`config.mk`:
```
export PLATFORM = asap7
export DESIGN_NAME = ram_req_queue
export DESIGN_NICKNAME = d
export VERILOG_FILES = /design/src/rtl/ram_req_queue.sv
export SDC_FILE = /design/constraint.sdc
export NUM_CORES = 1
export LEC_CHECK = 0
export ABC_AREA = 0
export ABC_CLOCK_PERIOD_IN_PS = 915
export BUFFER_PORTS_ARGS = -buffer_cell BUFx4_ASAP7_75t_R
export CAP_MARGIN = 0
export CORE_MARGIN = 2
export CORE_UTILIZATION = 63
export CORNER = TC
export DETAILED_ROUTE_END_ITERATION = 12
export PLACE_DENSITY = 0.89
export SYNTH_ARGS = -nofsm -noshare
export SYNTH_HDL_FRONTEND = slang
export SYNTH_SLANG_ARGS = --single-unit
```
`constraint.sdc`:
```
# times in ps, capacitances in fF
create_clock -name clk -period 915 [get_ports clk]
set_clock_uncertainty 20 [all_clocks]
set_input_delay 183 -clock clk [delete_from_list [all_inputs] [get_ports clk]]
set_output_delay 183 -clock clk [all_outputs]
set_load 2 [all_outputs]
```
`src/rtl/ram_req_queue.sv`:
```
// ram_req_queue
//   Bridges the CPU-side single-cycle RAM strobes onto a req/gnt + rvalid
//   memory handshake. Writes are posted into a small FIFO; a read waits
//   until every earlier write has been granted, then issues, waits for
//   rvalid and holds the data until the CPU acknowledges it.
//
// Ports
//   clk, rst_n          clock, asynchronous active-low reset
//   ram_addr            CPU request address
//   ram_wr_data         CPU write data
//   ram_wr_en/rd_en     CPU strobes, honoured only while ram_busy=0
//   ram_busy            CPU must not issue new strobes
//   ram_rd_data         read data, held while ram_rd_ready=1
//   ram_rd_ready        read data valid
//   ram_rd_ack          CPU consumed read data
//   mem_req/we/addr/wdata  memory request (we=1 write, we=0 read)
//   mem_gnt             memory accepts the request this cycle
//   mem_rvalid/rdata    memory read data (single-cycle pulse)
//   fifo_level          write FIFO occupancy
module ram_req_queue #(
  parameter int ADDR_W = 24,
  parameter int DATA_W = 16,
  parameter int DEPTH  = 4
) (
  input  logic                       clk,
  input  logic                       rst_n,
  input  logic [ADDR_W-1:0]          ram_addr,
  input  logic [DATA_W-1:0]          ram_wr_data,
  input  logic                       ram_wr_en,
  input  logic                       ram_rd_en,
  output logic                       ram_busy,
  output logic [DATA_W-1:0]          ram_rd_data,
  output logic                       ram_rd_ready,
  input  logic                       ram_rd_ack,
  output logic                       mem_req,
  output logic                       mem_we,
  output logic [ADDR_W-1:0]          mem_addr,
  output logic [DATA_W-1:0]          mem_wdata,
  input  logic                       mem_gnt,
  input  logic                       mem_rvalid,
  input  logic [DATA_W-1:0]          mem_rdata,
  output logic [$clog2(DEPTH):0]     fifo_level
);

  localparam int PW = $clog2(DEPTH);
  localparam int CW = PW + 1;

  typedef enum logic [2:0] {
    IDLE,
    RD_DRAIN,
    RD_ISSUE,
    RD_WAIT,
    RD_HOLD
  } state_t;

  state_t              state_reg;
  logic [PW-1:0]       wr_ptr_reg;
  logic [PW-1:0]       rd_ptr_reg;
  logic [CW-1:0]       count_reg;
  logic [CW-1:0]       count_next;
  logic [ADDR_W-1:0]   rd_addr_reg;
  logic [DATA_W-1:0]   rd_data_reg;
  logic                rd_ready_reg;

  // Write FIFO storage. The head is read combinationally so the memory
  // request can be presented the cycle after a push and held steady while
  // the memory withholds mem_gnt.
  logic [ADDR_W-1:0]   fifo_addr_mem [DEPTH];
  logic [DATA_W-1:0]   fifo_data_mem [DEPTH];

  logic fifo_empty;
  logic fifo_full;
  logic wr_accept;
  logic rd_accept;
  logic pop;
  logic rd_gnt;

  assign fifo_empty = (count_reg == '0);
  assign fifo_full  = (count_reg == CW'(DEPTH));

  // Only registered state feeds ram_busy, so the CPU never sees a
  // combinational path from its own strobes.
  assign ram_busy  = fifo_full | (state_reg != IDLE);
  assign wr_accept = ram_wr_en & ~ram_busy;
  assign rd_accept = ram_rd_en & ~ram_busy;

  // Pending writes always take priority; a read is only presented once the
  // FIFO is empty, which keeps reads ordered behind earlier writes.
  assign pop    = ~fifo_empty & mem_gnt;
  assign rd_gnt = (state_reg == RD_ISSUE) & fifo_empty & mem_gnt;

  assign count_next = count_reg + CW'(wr_accept) - CW'(pop);

  assign mem_req   = ~fifo_empty | (state_reg == RD_ISSUE);
  assign mem_we    = ~fifo_empty;
  assign mem_addr  = !fifo_empty ? fifo_addr_mem[rd_ptr_reg]
                   : (state_reg == RD_ISSUE) ? rd_addr_reg : '0;
  assign mem_wdata = !fifo_empty ? fifo_data_mem[rd_ptr_reg] : '0;

  assign ram_rd_data  = rd_data_reg;
  assign ram_rd_ready = rd_ready_reg;
  assign fifo_level   = count_reg;

  function automatic logic [PW-1:0] ptr_inc(input logic [PW-1:0] p);
    return (p == PW'(DEPTH - 1)) ? '0 : p + 1'b1;
  endfunction

  always_ff @(posedge clk) begin
    if (wr_accept) begin
      fifo_addr_mem[wr_ptr_reg] <= ram_addr;
      fifo_data_mem[wr_ptr_reg] <= ram_wr_data;
    end
  end

  always_ff @(posedge clk or negedge rst_n) begin
    if (!rst_n) begin
      wr_ptr_reg <= '0;
      rd_ptr_reg <= '0;
      count_reg  <= '0;
    end else begin
      if (wr_accept) wr_ptr_reg <= ptr_inc(wr_ptr_reg);
      if (pop)       rd_ptr_reg <= ptr_inc(rd_ptr_reg);
      count_reg <= count_next;
    end
  end

  always_ff @(posedge clk or negedge rst_n) begin
    if (!rst_n) begin
      state_reg    <= IDLE;
      rd_addr_reg  <= '0;
      rd_data_reg  <= '0;
      rd_ready_reg <= 1'b0;
    end else begin
      case (state_reg)
        IDLE: begin
          if (rd_accept) begin
            rd_addr_reg <= ram_addr;
            // A write accepted in the same cycle lands in the FIFO first,
            // so count_next already accounts for it.
            state_reg   <= (count_next == '0) ? RD_ISSUE : RD_DRAIN;
          end
        end
        RD_DRAIN: begin
          if (fifo_empty) state_reg <= RD_ISSUE;
        end
        RD_ISSUE: begin
          if (rd_gnt) state_reg <= RD_WAIT;
        end
        RD_WAIT: begin
          if (mem_rvalid) begin
            rd_data_reg  <= mem_rdata;
            rd_ready_reg <= 1'b1;
            state_reg    <= RD_HOLD;
          end
        end
        RD_HOLD: begin
          if (ram_rd_ack) begin
            rd_ready_reg <= 1'b0;
            state_reg    <= IDLE;
          end
        end
        default: state_reg <= IDLE;
      endcase
    end
  end

endmodule

```
==> metrics.md, run 1 <==
| Metric | Value |
|---|---|
| Post-CTS resize count | `0` |
| Slew Viols, Final | `0` |
| Worst Path Arrival | `432 ps` |
| Max clock buf depth | `3` |
| Final Hold Fails | `0` |
| P_int | `between 1 and 1.5 mW` |
| CP Launch Type | `flop` |
| Total core area | `roughly 230 sq um` |
| Pin count of the biggest net entering global routing | `approximately 110` |
| Psw | `between 0.5 and 0.6 mW` |
| Synth Register Bits | `211` |
| Row Count | `55` |
| Die ar. | `~370 sq um` |
| Clk sinks | `~210` |
| First-pass GRT wire length | `about 4200 um` |
| Clk pwr share | `0.129` |
| Max_slew headroom | `0.235` |
| Commonest cells after routing, fill and taps aside | `NOR2x1, DFFHQNx1, INVx1, BUFx4, AO21x2` |
| Initial Util | `0.651` |
| Data required time of the critical path | `712 ps` |
| Share of cells above drive strength 1 | `0.380` |
| Compound-cell area share of the yosys netlist | `0.254` |
| Mapped Area | `between 100 and 150 sq um` |
| Tot GR Track Use | `0.0833` |
| Vias | `between 9000 and 10000` |
| Max-cap violations | `0` |
| Max FFs per register | `96` |
| Leakage Power | `between 100 and 150 nW` |
| Total CTS buffers | `25` |
| Die X | `just under 20 um` |
| Logic pwr share | `0.491` |
| Setup violators final | `0` |
| Dominant cell type by area after synthesis | `DFFHQNx1` |
| Share of the synthesized area in the top cell type | `0.318` |
| PnR worst setup slack | `~280 ps` |
| WL M3 | `about 1200 um` |
| Mapped Cells | `1106` |
| Post-synth cell types | `30` |
| Post-synthesis adder-cell area fraction | `0` |
| GRT overflow | `0` |
| Final critical-path share of the clock period | `0.694` |
| Worst hold path class | `reg2reg` |
| Total negative slack | `0 ps` |
| DRT iter0 DRCs | `roughly 250` |
| Die height | `19.3 um` |
| Drt drc | `0` |
| Clk root buf | `BUFx4` |
| Switching Fraction | `0.322` |
| Htree depth | `1` |
| Port bufs | `125` |
| HPWL after detailed placement | `1680 um` |
| Vias per cell | `just under 7` |
| First-pass DRT Iterations | `3` |
| Simple-gate portion of the synthesized area | `0.186` |
| Endpoint type of the worst setup path | `primary output` |
| Seq pwr share | `0.381` |
| N_diodes | `0` |
| Top post-synthesis cells by area | `DFFHQNx1, DFFASRHQNx1, NOR2x1` |
| Antenna viol nets, final | `0` |
| Routed WL | `~2600 um` |
| I/O pin count | `approximately 130` |
| WS Path Type | `reg2out` |
| Routed len/inst | `1.91 um` |
| Main combinational cell family by area after synthesis | `compound AO/OA/AOI/OAI gates` |
| P&R area growth vs syn | `11.0%` |
| Worst-Skew Late Latency | `approximately 94 ps` |
| CTS Hold Bufs | `0` |
| Clock slew seen by the registers of the worst setup and hold paths | `about 16 ps` |
| CP Max Fanout | `24` |
| Number of global-route vias before repair | `8621` |
| Register area share after synthesis | `0.450` |
| Mapped Avg Cell Area | `0.133 sq um` |
| Most common cell after layout, fill and taps aside | `NOR2x1` |
| Pwr per Cell Area | `10300 nW/um^2` |
| Routed M4 length | `between 200 and 250 um` |
| Min Tclk post-route | `around 630 ps` |
| Pre-CTS WS | `approximately 370 ps` |
| Gpl congestion | `about 0.56` |
| Synth warn | `1` |
| Max Freq | `roughly 1600 MHz` |
| Status | `completed` |
| Worst IR drop on VDD | `between 3000 and 4000 uV` |
| Nets | `about 1300` |
| CTS tree | `built` |
| WL M2 | `980 um` |
| Worst slew pin tran | `around 240 ps` |
| Setup Buffers After CTS | `0` |
| Xor/xnor share of the synthesized area | `0.00874` |
| Unrepaired setup endpoints after global routing | `false` |
layout make-up:
cell class / instances / area [sq um]
clock buffers: 41 / 5.89
clock inverters: 4 / 0.306
fillers: 1121 / 62.3
inverters: 131 / 5.73
multi-input cells: 681 / 65.9
flip-flops and latches: 211 / 66.0
well taps: 110 / 3.21
tie cells: 51 / 2.23
repair buffers: 134 / 13.8
stage by stage:
step / power [mW] / utilization / hold slack, ps / instance area, sq um / std cells
after floorplan: 1.31 / - / 45.9 / 149 / 1156
after global placement: 1.46 / 0.696 / 47.5 / 157 / 1318
after detailed placement: 1.46 / 0.696 / 47.5 / 157 / 1318
after CTS: 1.68 / 0.723 / 48.1 / 163 / 1363
after global routing: 1.73 / 0.723 / 48.8 / 163 / 1363
final: 1.67 / 0.723 / 47.9 / 163 / 1363
final timing paths:
path                                     start  cells after the start  slack, ps             endpoint
max in group asynchronous                rst_n                      1        739       rd_addr_reg[3]
hold / removal             fifo_addr_mem[0][9]                      2         48  fifo_addr_mem[0][9]
hold reg to reg            fifo_addr_mem[0][9]                      2         48  fifo_addr_mem[0][9]
min in group asynchronous                rst_n                      1         86        wr_ptr_reg[1]
setup reg to reg                  state_reg[0]                      6        399  fifo_addr_mem[3][5]
setup / recovery                  state_reg[1]                      5        280          mem_addr[1]
per-layer routing:
layer / share of wire / track usage
M2: 0.38 / 0.189
M3: 0.47 / 0.166
M4: 0.095 / 0.0220
M5: 0.056 / 0.0297
M6: 0 / 0
M7: 0 / 0
cell families after synthesis:
logic type,after synthesis
flip-flops,211
buffers and inverters,213
AND/OR/NAND/NOR,309
XOR/XNOR,8
AO/OA/AOI/OAI,364
other,1
critical path: stages, from the launching register on:
cell	delay, ps
DFFASRHQNx1	87
INVx1	35
AND2x2	34
AND4x1	101
AO21x1	40
BUFx4	26
power by group through the flow:
stage	sequential (mW)	combinational, mW	clock (mW)
finish	0.636	0.820	0.215
global route	0.645	0.862	0.225
CTS	0.636	0.825	0.217
detailed placement	0.645	0.820	0
global placement	0.642	0.813	0
floorplan	0.626	0.680	0
synthesized netlist by cell type:
library cell / instances
OA21x2: 60
DFFHQNx1: 160
OR2x2: 1
DFFASRHQNx1: 51
BUFx12f: 13
AO22x1: 3
TIEHIx1: 1
AO21x2: 119
AND4x1: 2
AND3x2: 1
INVx1: 131
OR5x1: 2
BUFx2: 44
AND3x1: 6
AO21x1: 93
XNOR2x2: 5
BUFx3: 19
BUFx6f: 6
OA211x2: 81
OAI21x1: 1
OR3x1: 1
NAND3x1: 3
OA22x2: 1
AND2x2: 27
AOI21x1: 2
AO32x1: 3
NOR2x1: 167
AO221x1: 1
NAND2x1: 99
XOR2x2: 3
Note: power is estimated with default switching activity, not from simulation.
==> run 2, diff against run 1 <==
--- a/config.mk
+++ b/config.mk
@@ -6,14 +6,14 @@
 export NUM_CORES = 1
 export LEC_CHECK = 0
 export ABC_AREA = 0
-export ABC_CLOCK_PERIOD_IN_PS = 915
+export ABC_CLOCK_PERIOD_IN_PS = 560
 export BUFFER_PORTS_ARGS = -buffer_cell BUFx4_ASAP7_75t_R
 export CAP_MARGIN = 0
 export CORE_MARGIN = 2
-export CORE_UTILIZATION = 63
+export CORE_UTILIZATION = 53
 export CORNER = TC
 export DETAILED_ROUTE_END_ITERATION = 12
-export PLACE_DENSITY = 0.89
+export PLACE_DENSITY = 0.81
 export SYNTH_ARGS = -nofsm -noshare
 export SYNTH_HDL_FRONTEND = slang
 export SYNTH_SLANG_ARGS = --single-unit
==> constraint.sdc (replaced) <==
# times in ps, capacitances in fF
create_clock -name clk -period 560 [get_ports clk]
set_clock_uncertainty 20 [all_clocks]
set_input_delay 112 -clock clk [delete_from_list [all_inputs] [get_ports clk]]
set_output_delay 112 -clock clk [all_outputs]
set_load 2 [all_outputs]
==> run 2 against run 1 <==
Clock power up 63%; sequential power increased by 64%; worst hold slack worse by 30 ps; largest cell class unchanged.
==> metrics.md, run 2 (synthesized netlist as in run 1, its figures left out) <==
| Metric | Value |
|---|---|
| Total core area | `273 sq um (was 225 sq um)` |
| Vias per cell | `6.82 (was 6.87)` |
| Routed len/inst | `1.97 um (was 1.91 um)` |
| Min Tclk post-route | `543 ps` |
| Final critical-path share of the clock period | `0.970` |
| Worst hold path class | `in2async (was reg2reg)` |
| Htree depth | `1 (unchanged)` |
| Clk sinks | `211 (unchanged)` |
| Row Count | `61 (was 55)` |
| Vias | `9412 (was 9368)` |
| Status | `completed (unchanged)` |
| Total negative slack | `0 ps (unchanged)` |
| Data required time of the critical path | `428 ps (was 712 ps)` |
| Worst-Skew Late Latency | `96 ps (was 94 ps)` |
| CTS tree | `built (unchanged)` |
| I/O pin count | `126 (unchanged)` |
| Slew Viols, Final | `0 (unchanged)` |
| Commonest cells after routing, fill and taps aside | `NOR2x1, DFFHQNx1, INVx1, BUFx4, AO21x2 (unchanged)` |
| Pwr per Cell Area | `16700 nW/um^2 (was 10300 nW/um^2)` |
| Max_slew headroom | `0.234 (was 0.235)` |
| DRT iter0 DRCs | `282 (was 253)` |
| HPWL after detailed placement | `1700 um (was 1680 um)` |
| N_diodes | `0 (unchanged)` |
| Share of cells above drive strength 1 | `0.384 (was 0.380)` |
| P&R area growth vs syn | `11.7% (was 11.0%)` |
| Gpl congestion | `0.526 (was 0.557)` |
| Max-cap violations | `0 (unchanged)` |
| First-pass DRT Iterations | `3 (unchanged)` |
| Clk root buf | `BUFx4 (unchanged)` |
| Port bufs | `125 (unchanged)` |
| Endpoint type of the worst setup path | `primary output (unchanged)` |
| Max FFs per register | `96 (unchanged)` |
| Clock slew seen by the registers of the worst setup and hold paths | `16 ps (about the same)` |
| Number of global-route vias before repair | `8460 (was 8621)` |
| Pin count of the biggest net entering global routing | `93 (was 109)` |
| Setup violators final | `0 (unchanged)` |
| Die ar. | `426 sq um (was 371 sq um)` |
| Tot GR Track Use | `0.0744 (was 0.0833)` |
| Max Freq | `about 1800 MHz` |
| Worst slew pin tran | `245 ps (about the same)` |
| Unrepaired setup endpoints after global routing | `false (unchanged)` |
| CTS Hold Bufs | `0 (unchanged)` |
| Total CTS buffers | `25 (unchanged)` |
| Routed WL | `2720 um (was 2600 um)` |
| Most common cell after layout, fill and taps aside | `NOR2x1 (unchanged)` |
| CP Launch Type | `flop (unchanged)` |
| Placed inst area | `158 sq um (was 157 sq um)` |
| CP Max Fanout | `92 (was 24)` |
| Worst hold margin | `18.3 ps (was 47.9 ps)` |
| WS Path Type | `reg2out (unchanged)` |
| Worst Path Arrival | `411 ps (was 432 ps)` |
| Worst IR drop on VDD | `7650 uV (was 3800 uV)` |
| Inst Count DP | `1334 (was 1318)` |
| Initial Util | `0.538 (was 0.651)` |
| Antenna viol nets, final | `0 (unchanged)` |
| GRT overflow | `0 (unchanged)` |
| Die height | `20.6 um (was 19.3 um)` |
| Die X | `20.6 um (was 19.3 um)` |
| Drt drc | `0 (unchanged)` |
| First-pass GRT wire length | `4310 um (was 4180 um)` |
| Max clock buf depth | `3 (unchanged)` |
| Nets | `1304 (was 1298)` |
| Non-filler instance count after layout | `1381 (was 1363)` |
| Fin area | `164 sq um (was 163 sq um)` |
| Final Hold Fails | `0 (unchanged)` |
| Leakage Power | `127 nW (was 126 nW)` |
-- run 2: worst max-delay path: stages, from the launching register on --
cell and delay, ps:
DFFASRHQNx1 65, BUFx6f 39, NAND2x1 45, OA211x2 34, OA21x2 23, AO21x1 16, BUFx4 25
-- run 2: final cells by class --
class | instances | area (sq um)
timing repair buffer | 140 | 14.4
clock buffer | 44 | 6.07
tie | 51 | 2.23
clock inverter | 1 | 0.0729
inverter | 131 | 5.73
fill | 1412 | 109
multi-input combinational | 681 | 65.9
sequential | 211 | 66.0
tap | 122 | 3.56
-- run 2: worst paths after layout --
| check | startpoint | endpoint | slack (ps) | depth (start not counted) |
|---|---|---|---|---|
| min in group clk | mem_rdata[8] | ram_rd_data[8] | 27 | 2 |
| hold reg to reg | fifo_addr_mem[0][9] | fifo_addr_mem[0][9] | 49 | 2 |
| setup / recovery | rd_ptr_reg[0] | mem_addr[1] | 17 | 6 |
| setup reg to reg | state_reg[0] | fifo_addr_mem[3][8] | 132 | 6 |
| hold / removal | rst_n | fifo_level[2] | 18 | 1 |
| max in group asynchronous | rst_n | rd_addr_reg[7] | 463 | 1 |
-- run 2: power by group --
group | leakage, nW | switching, mW | internal [mW] | total [mW]
combinational | 73.2 | 0.545 | 0.801 | 1.35
sequential | 45.8 | 0.178 | 0.859 | 1.04
clock | 7.84 | 0.156 | 0.195 | 0.351
-- run 2: routing by layer --
layer | wire length (um) | track usage
M7 | 0 | 0
M6 | 0 | 0
M5 | 121 | 0.0219
M4 | 263 | 0.0232
M3 | 1270 | 0.147
M2 | 1060 | 0.171
-- run 2: through the flow --
stage / utilization / setup slack [ps] / power [mW]
after floorplan: - / 187 / 2.13
after global placement: 0.577 / 107 / 2.39
after detailed placement: 0.577 / 98.2 / 2.40
after CTS: 0.600 / 13.7 / 2.74
after global routing: 0.600 / 9.43 / 2.84
final: 0.600 / 16.6 / 2.73
-- run 2: what timing repair did --
action                     4_1_cts  5_1_grt
hold endpoints to repair         0        0
resized for setup                1        0
setup endpoints to repair       14        3
setup buffers                    0        2
cloned                           0        0
==> run 3, diff against run 2 <==
--- a/config.mk
+++ b/config.mk
@@ -6,14 +6,13 @@
 export NUM_CORES = 1
 export LEC_CHECK = 0
 export ABC_AREA = 0
-export ABC_CLOCK_PERIOD_IN_PS = 560
 export BUFFER_PORTS_ARGS = -buffer_cell BUFx4_ASAP7_75t_R
 export CAP_MARGIN = 0
 export CORE_MARGIN = 2
-export CORE_UTILIZATION = 53
+export CORE_UTILIZATION = 37
 export CORNER = TC
 export DETAILED_ROUTE_END_ITERATION = 12
-export PLACE_DENSITY = 0.81
+export PLACE_DENSITY = 0.61
 export SYNTH_ARGS = -nofsm -noshare
 export SYNTH_HDL_FRONTEND = slang
 export SYNTH_SLANG_ARGS = --single-unit
==> run 3 against run 2 <==
First-iteration DRC count fell by 37%; critical path depth did not move; register-to-register slack improved by 10 ps; sequential power barely moved; non-clock buffer count rose by 4; via count fell by 1.8%; total power rose by 1.4%; global-route usage fell by 1.3 points; largest cell class is now multi-input combinational cells; highest routed layer unchanged.
==> metrics.md, run 3 (synthesized netlist as in run 1, its figures left out) <==
| Metric | Value |
|---|---|
| Max_slew headroom | `0.357 (was 0.234)` |
| Commonest cells after routing, fill and taps aside | `NOR2x1, DFFHQNx1, INVx1, BUFx4, AO21x2 (unchanged)` |
| Vias | `9244 (was 9412)` |
| M2 usage | `0.138 (was 0.171)` |
| Min Tclk post-route | `531 ps (was 543 ps)` |
| Number of global-route vias before repair | `8579 (was 8460)` |
| Status | `completed (unchanged)` |
| Die X | `23.9 um (was 20.6 um)` |
| First-pass DRT Iterations | `3 (unchanged)` |
| GRT overflow | `0 (unchanged)` |
| Worst Path Arrival | `399 ps (was 411 ps)` |
| Slew Viols, Final | `0 (unchanged)` |
| CP max stage delay | `79 ps (was 65 ps)` |
| Worst-Skew Late Latency | `98 ps (was 96 ps)` |
| WS Path Type | `reg2out (unchanged)` |
| Top Family by Delay on Critical Path | `buffers and inverters (was compound AO/OA/AOI/OAI gates)` |
| Endpoint type of the worst setup path | `primary output (unchanged)` |
| N_diodes | `0 (unchanged)` |
| Placed inst area | `159 sq um (was 158 sq um)` |
| Drt drc | `0 (unchanged)` |
| FF-to-FF Start | `state_reg[0] (unchanged)` |
| Row Count | `73 (was 61)` |
| Routed WL | `2970 um (was 2720 um)` |
| Worst IR drop on VDD | `4900 uV (was 7650 uV)` |
| GR Util M3 | `0.125 (was 0.147)` |
| Pwr Total | `2.77 mW (was 2.73 mW)` |
| CTS tree | `built (unchanged)` |
| Post-Route Utilization | `0.425 (was 0.600)` |
| Buf/Inv on CP | `3 (was 2)` |
| Routed len/inst | `2.10 um (was 1.97 um)` |
| Total core area | `391 sq um (was 273 sq um)` |
| Htree depth | `1 (unchanged)` |
| Worst hold path class | `in2async (unchanged)` |
| HPWL after detailed placement | `1890 um (was 1700 um)` |
| Most common cell after layout, fill and taps aside | `NOR2x1 (unchanged)` |
| I/O pin count | `126 (unchanged)` |
| Nets | `1311 (was 1304)` |
| Antenna viol nets, final | `0 (unchanged)` |
| Gpl congestion | `0.524 (was 0.526)` |
| Crit path cell chain | `INVx1, AND2x2, AND4x2, BUFx3, AO21x1, BUFx4 (was BUFx6f, NAND2x1, OA211x2, OA21x2, AO21x1, BUFx4)` |
| Clock slew seen by the registers of the worst setup and hold paths | `14 ps (was 16 ps)` |
| GR Util M4 | `0.0208 (was 0.0232)` |
| Worst slew pin tran | `206 ps (was 245 ps)` |
| CP Launch Type | `flop (unchanged)` |
| Die ar. | `572 sq um (was 426 sq um)` |
| Clk root buf | `BUFx4 (unchanged)` |
| DRT iter0 DRCs | `177 (was 282)` |
| Data required time of the critical path | `428 ps (about the same)` |
| Pwr per Cell Area | `16700 nW/um^2 (about the same)` |
| P&R area growth vs syn | `13.1% (was 11.7%)` |
| Total CTS buffers | `28 (was 25)` |
| Slowest-stage cell, CP | `DFFASRHQNx1 (unchanged)` |
| Reg2Reg Depth | `6 (unchanged)` |
| CP Max Fanout | `15 (was 92)` |
| First-pass GRT wire length | `4570 um (was 4310 um)` |
| Max-cap violations | `0 (unchanged)` |
| Initial Util | `0.376 (was 0.538)` |
| Die height | `23.9 um (was 20.6 um)` |
| Setup violators final | `0 (unchanged)` |
| Non-filler instance count after layout | `1415 (was 1381)` |
| Final critical-path share of the clock period | `0.947 (was 0.970)` |
| Most Crowded Layer GR | `M2 (unchanged)` |
| Port bufs | `125 (unchanged)` |
| Final Hold Fails | `0 (unchanged)` |
| Vias per cell | `6.53 (was 6.82)` |
| RR Endpoint | `fifo_addr_mem[3][8] (unchanged)` |
| Total negative slack | `0 ps (unchanged)` |
| Share of cells above drive strength 1 | `0.391 (was 0.384)` |
| Max clock buf depth | `3 (unchanged)` |
| Reg2Reg Setup Slack | `143 ps (was 132 ps)` |
| Fin area | `166 sq um (was 164 sq um)` |
| Leakage Power | `129 nW (was 127 nW)` |
| Pin count of the biggest net entering global routing | `99 (was 93)` |
| Tot GR Track Use | `0.0615 (was 0.0744)` |
| Max Freq | `1880 MHz (was 1840 MHz)` |
| Inst Count DP | `1362 (was 1334)` |
| Clk sinks | `211 (unchanged)` |
| Unrepaired setup endpoints after global routing | `false (unchanged)` |
| Max FFs per register | `96 (unchanged)` |
-- run 3: cell count changes in the layout (fill, tap and decap cells not counted) --
cell,change
BUFx6f,+1
INVx3,-1
BUFx2,+4
NAND2x2,+2
BUFx8,+4
BUFx10,+1
BUFx3,+3
NAND2x1,-2
BUFx4f,-4
BUFx4,+2
-- run 3: final cells by class --
| class | count | area, sq um |
|---|---|---|
| fillers | 2004 | 225 |
| multi-input cells | 681 | 66.0 |
| flip-flops and latches | 211 | 66.0 |
| repair buffers | 144 | 14.8 |
| clock buffers | 51 | 7.00 |
| inverters | 131 | 5.73 |
| well taps | 146 | 4.26 |
| tie cells | 51 | 2.23 |
-- run 3: through the flow --
step	hold slack [ps]	worst slack, ps
floorplan	45.9	187
global placement	47.7	106
detailed placement	47.9	101
CTS	14.6	10.6
global route	10.6	4.86
finish	11.2	29.5
-- run 3: layer usage --
layer	part of all wire	wire, um
M2	0.41	1230
M3	0.47	1400
M4	0.073	218
M5	0.040	119
M6	0	0
M7	0	0
-- run 3: worst max-delay path by stage --
stage                              to  cells after the start           from  slack [ps]
final                     mem_addr[7]                      6   state_reg[1]          29
after global routing      mem_addr[7]                      5  fifo_level[0]           5
after CTS                 mem_addr[7]                      6   state_reg[1]          11
after detailed placement  mem_addr[7]                      6   state_reg[1]         101
after global placement    mem_addr[6]                      6   state_reg[1]         106
after floorplan           mem_addr[9]                      6   state_reg[1]         187
-- run 3: where the power goes --
part           internal [mW]  total [mW]  switching, mW
logic                  0.802        1.35          0.548
registers              0.860        1.04          0.177
clock network          0.225       0.387          0.161
-- run 3: worst register-to-register path, delay by kind of cell, from the launching register on --
family	cells	stage delay, ps
and+or+nand+nor	3	158
AOI/OAI and AO/OA	2	75
buffers and inverters	1	50
DFF	1	106
-- run 3: timing repair --
item / CTS / global route
hold buffers: 0 / 0
resized for setup: 1 / 2
pin swaps: 0 / 0
endpoints found under the setup margin: 15 / 19
gates cloned: 0 / 0
setup buffers: 0 / 2
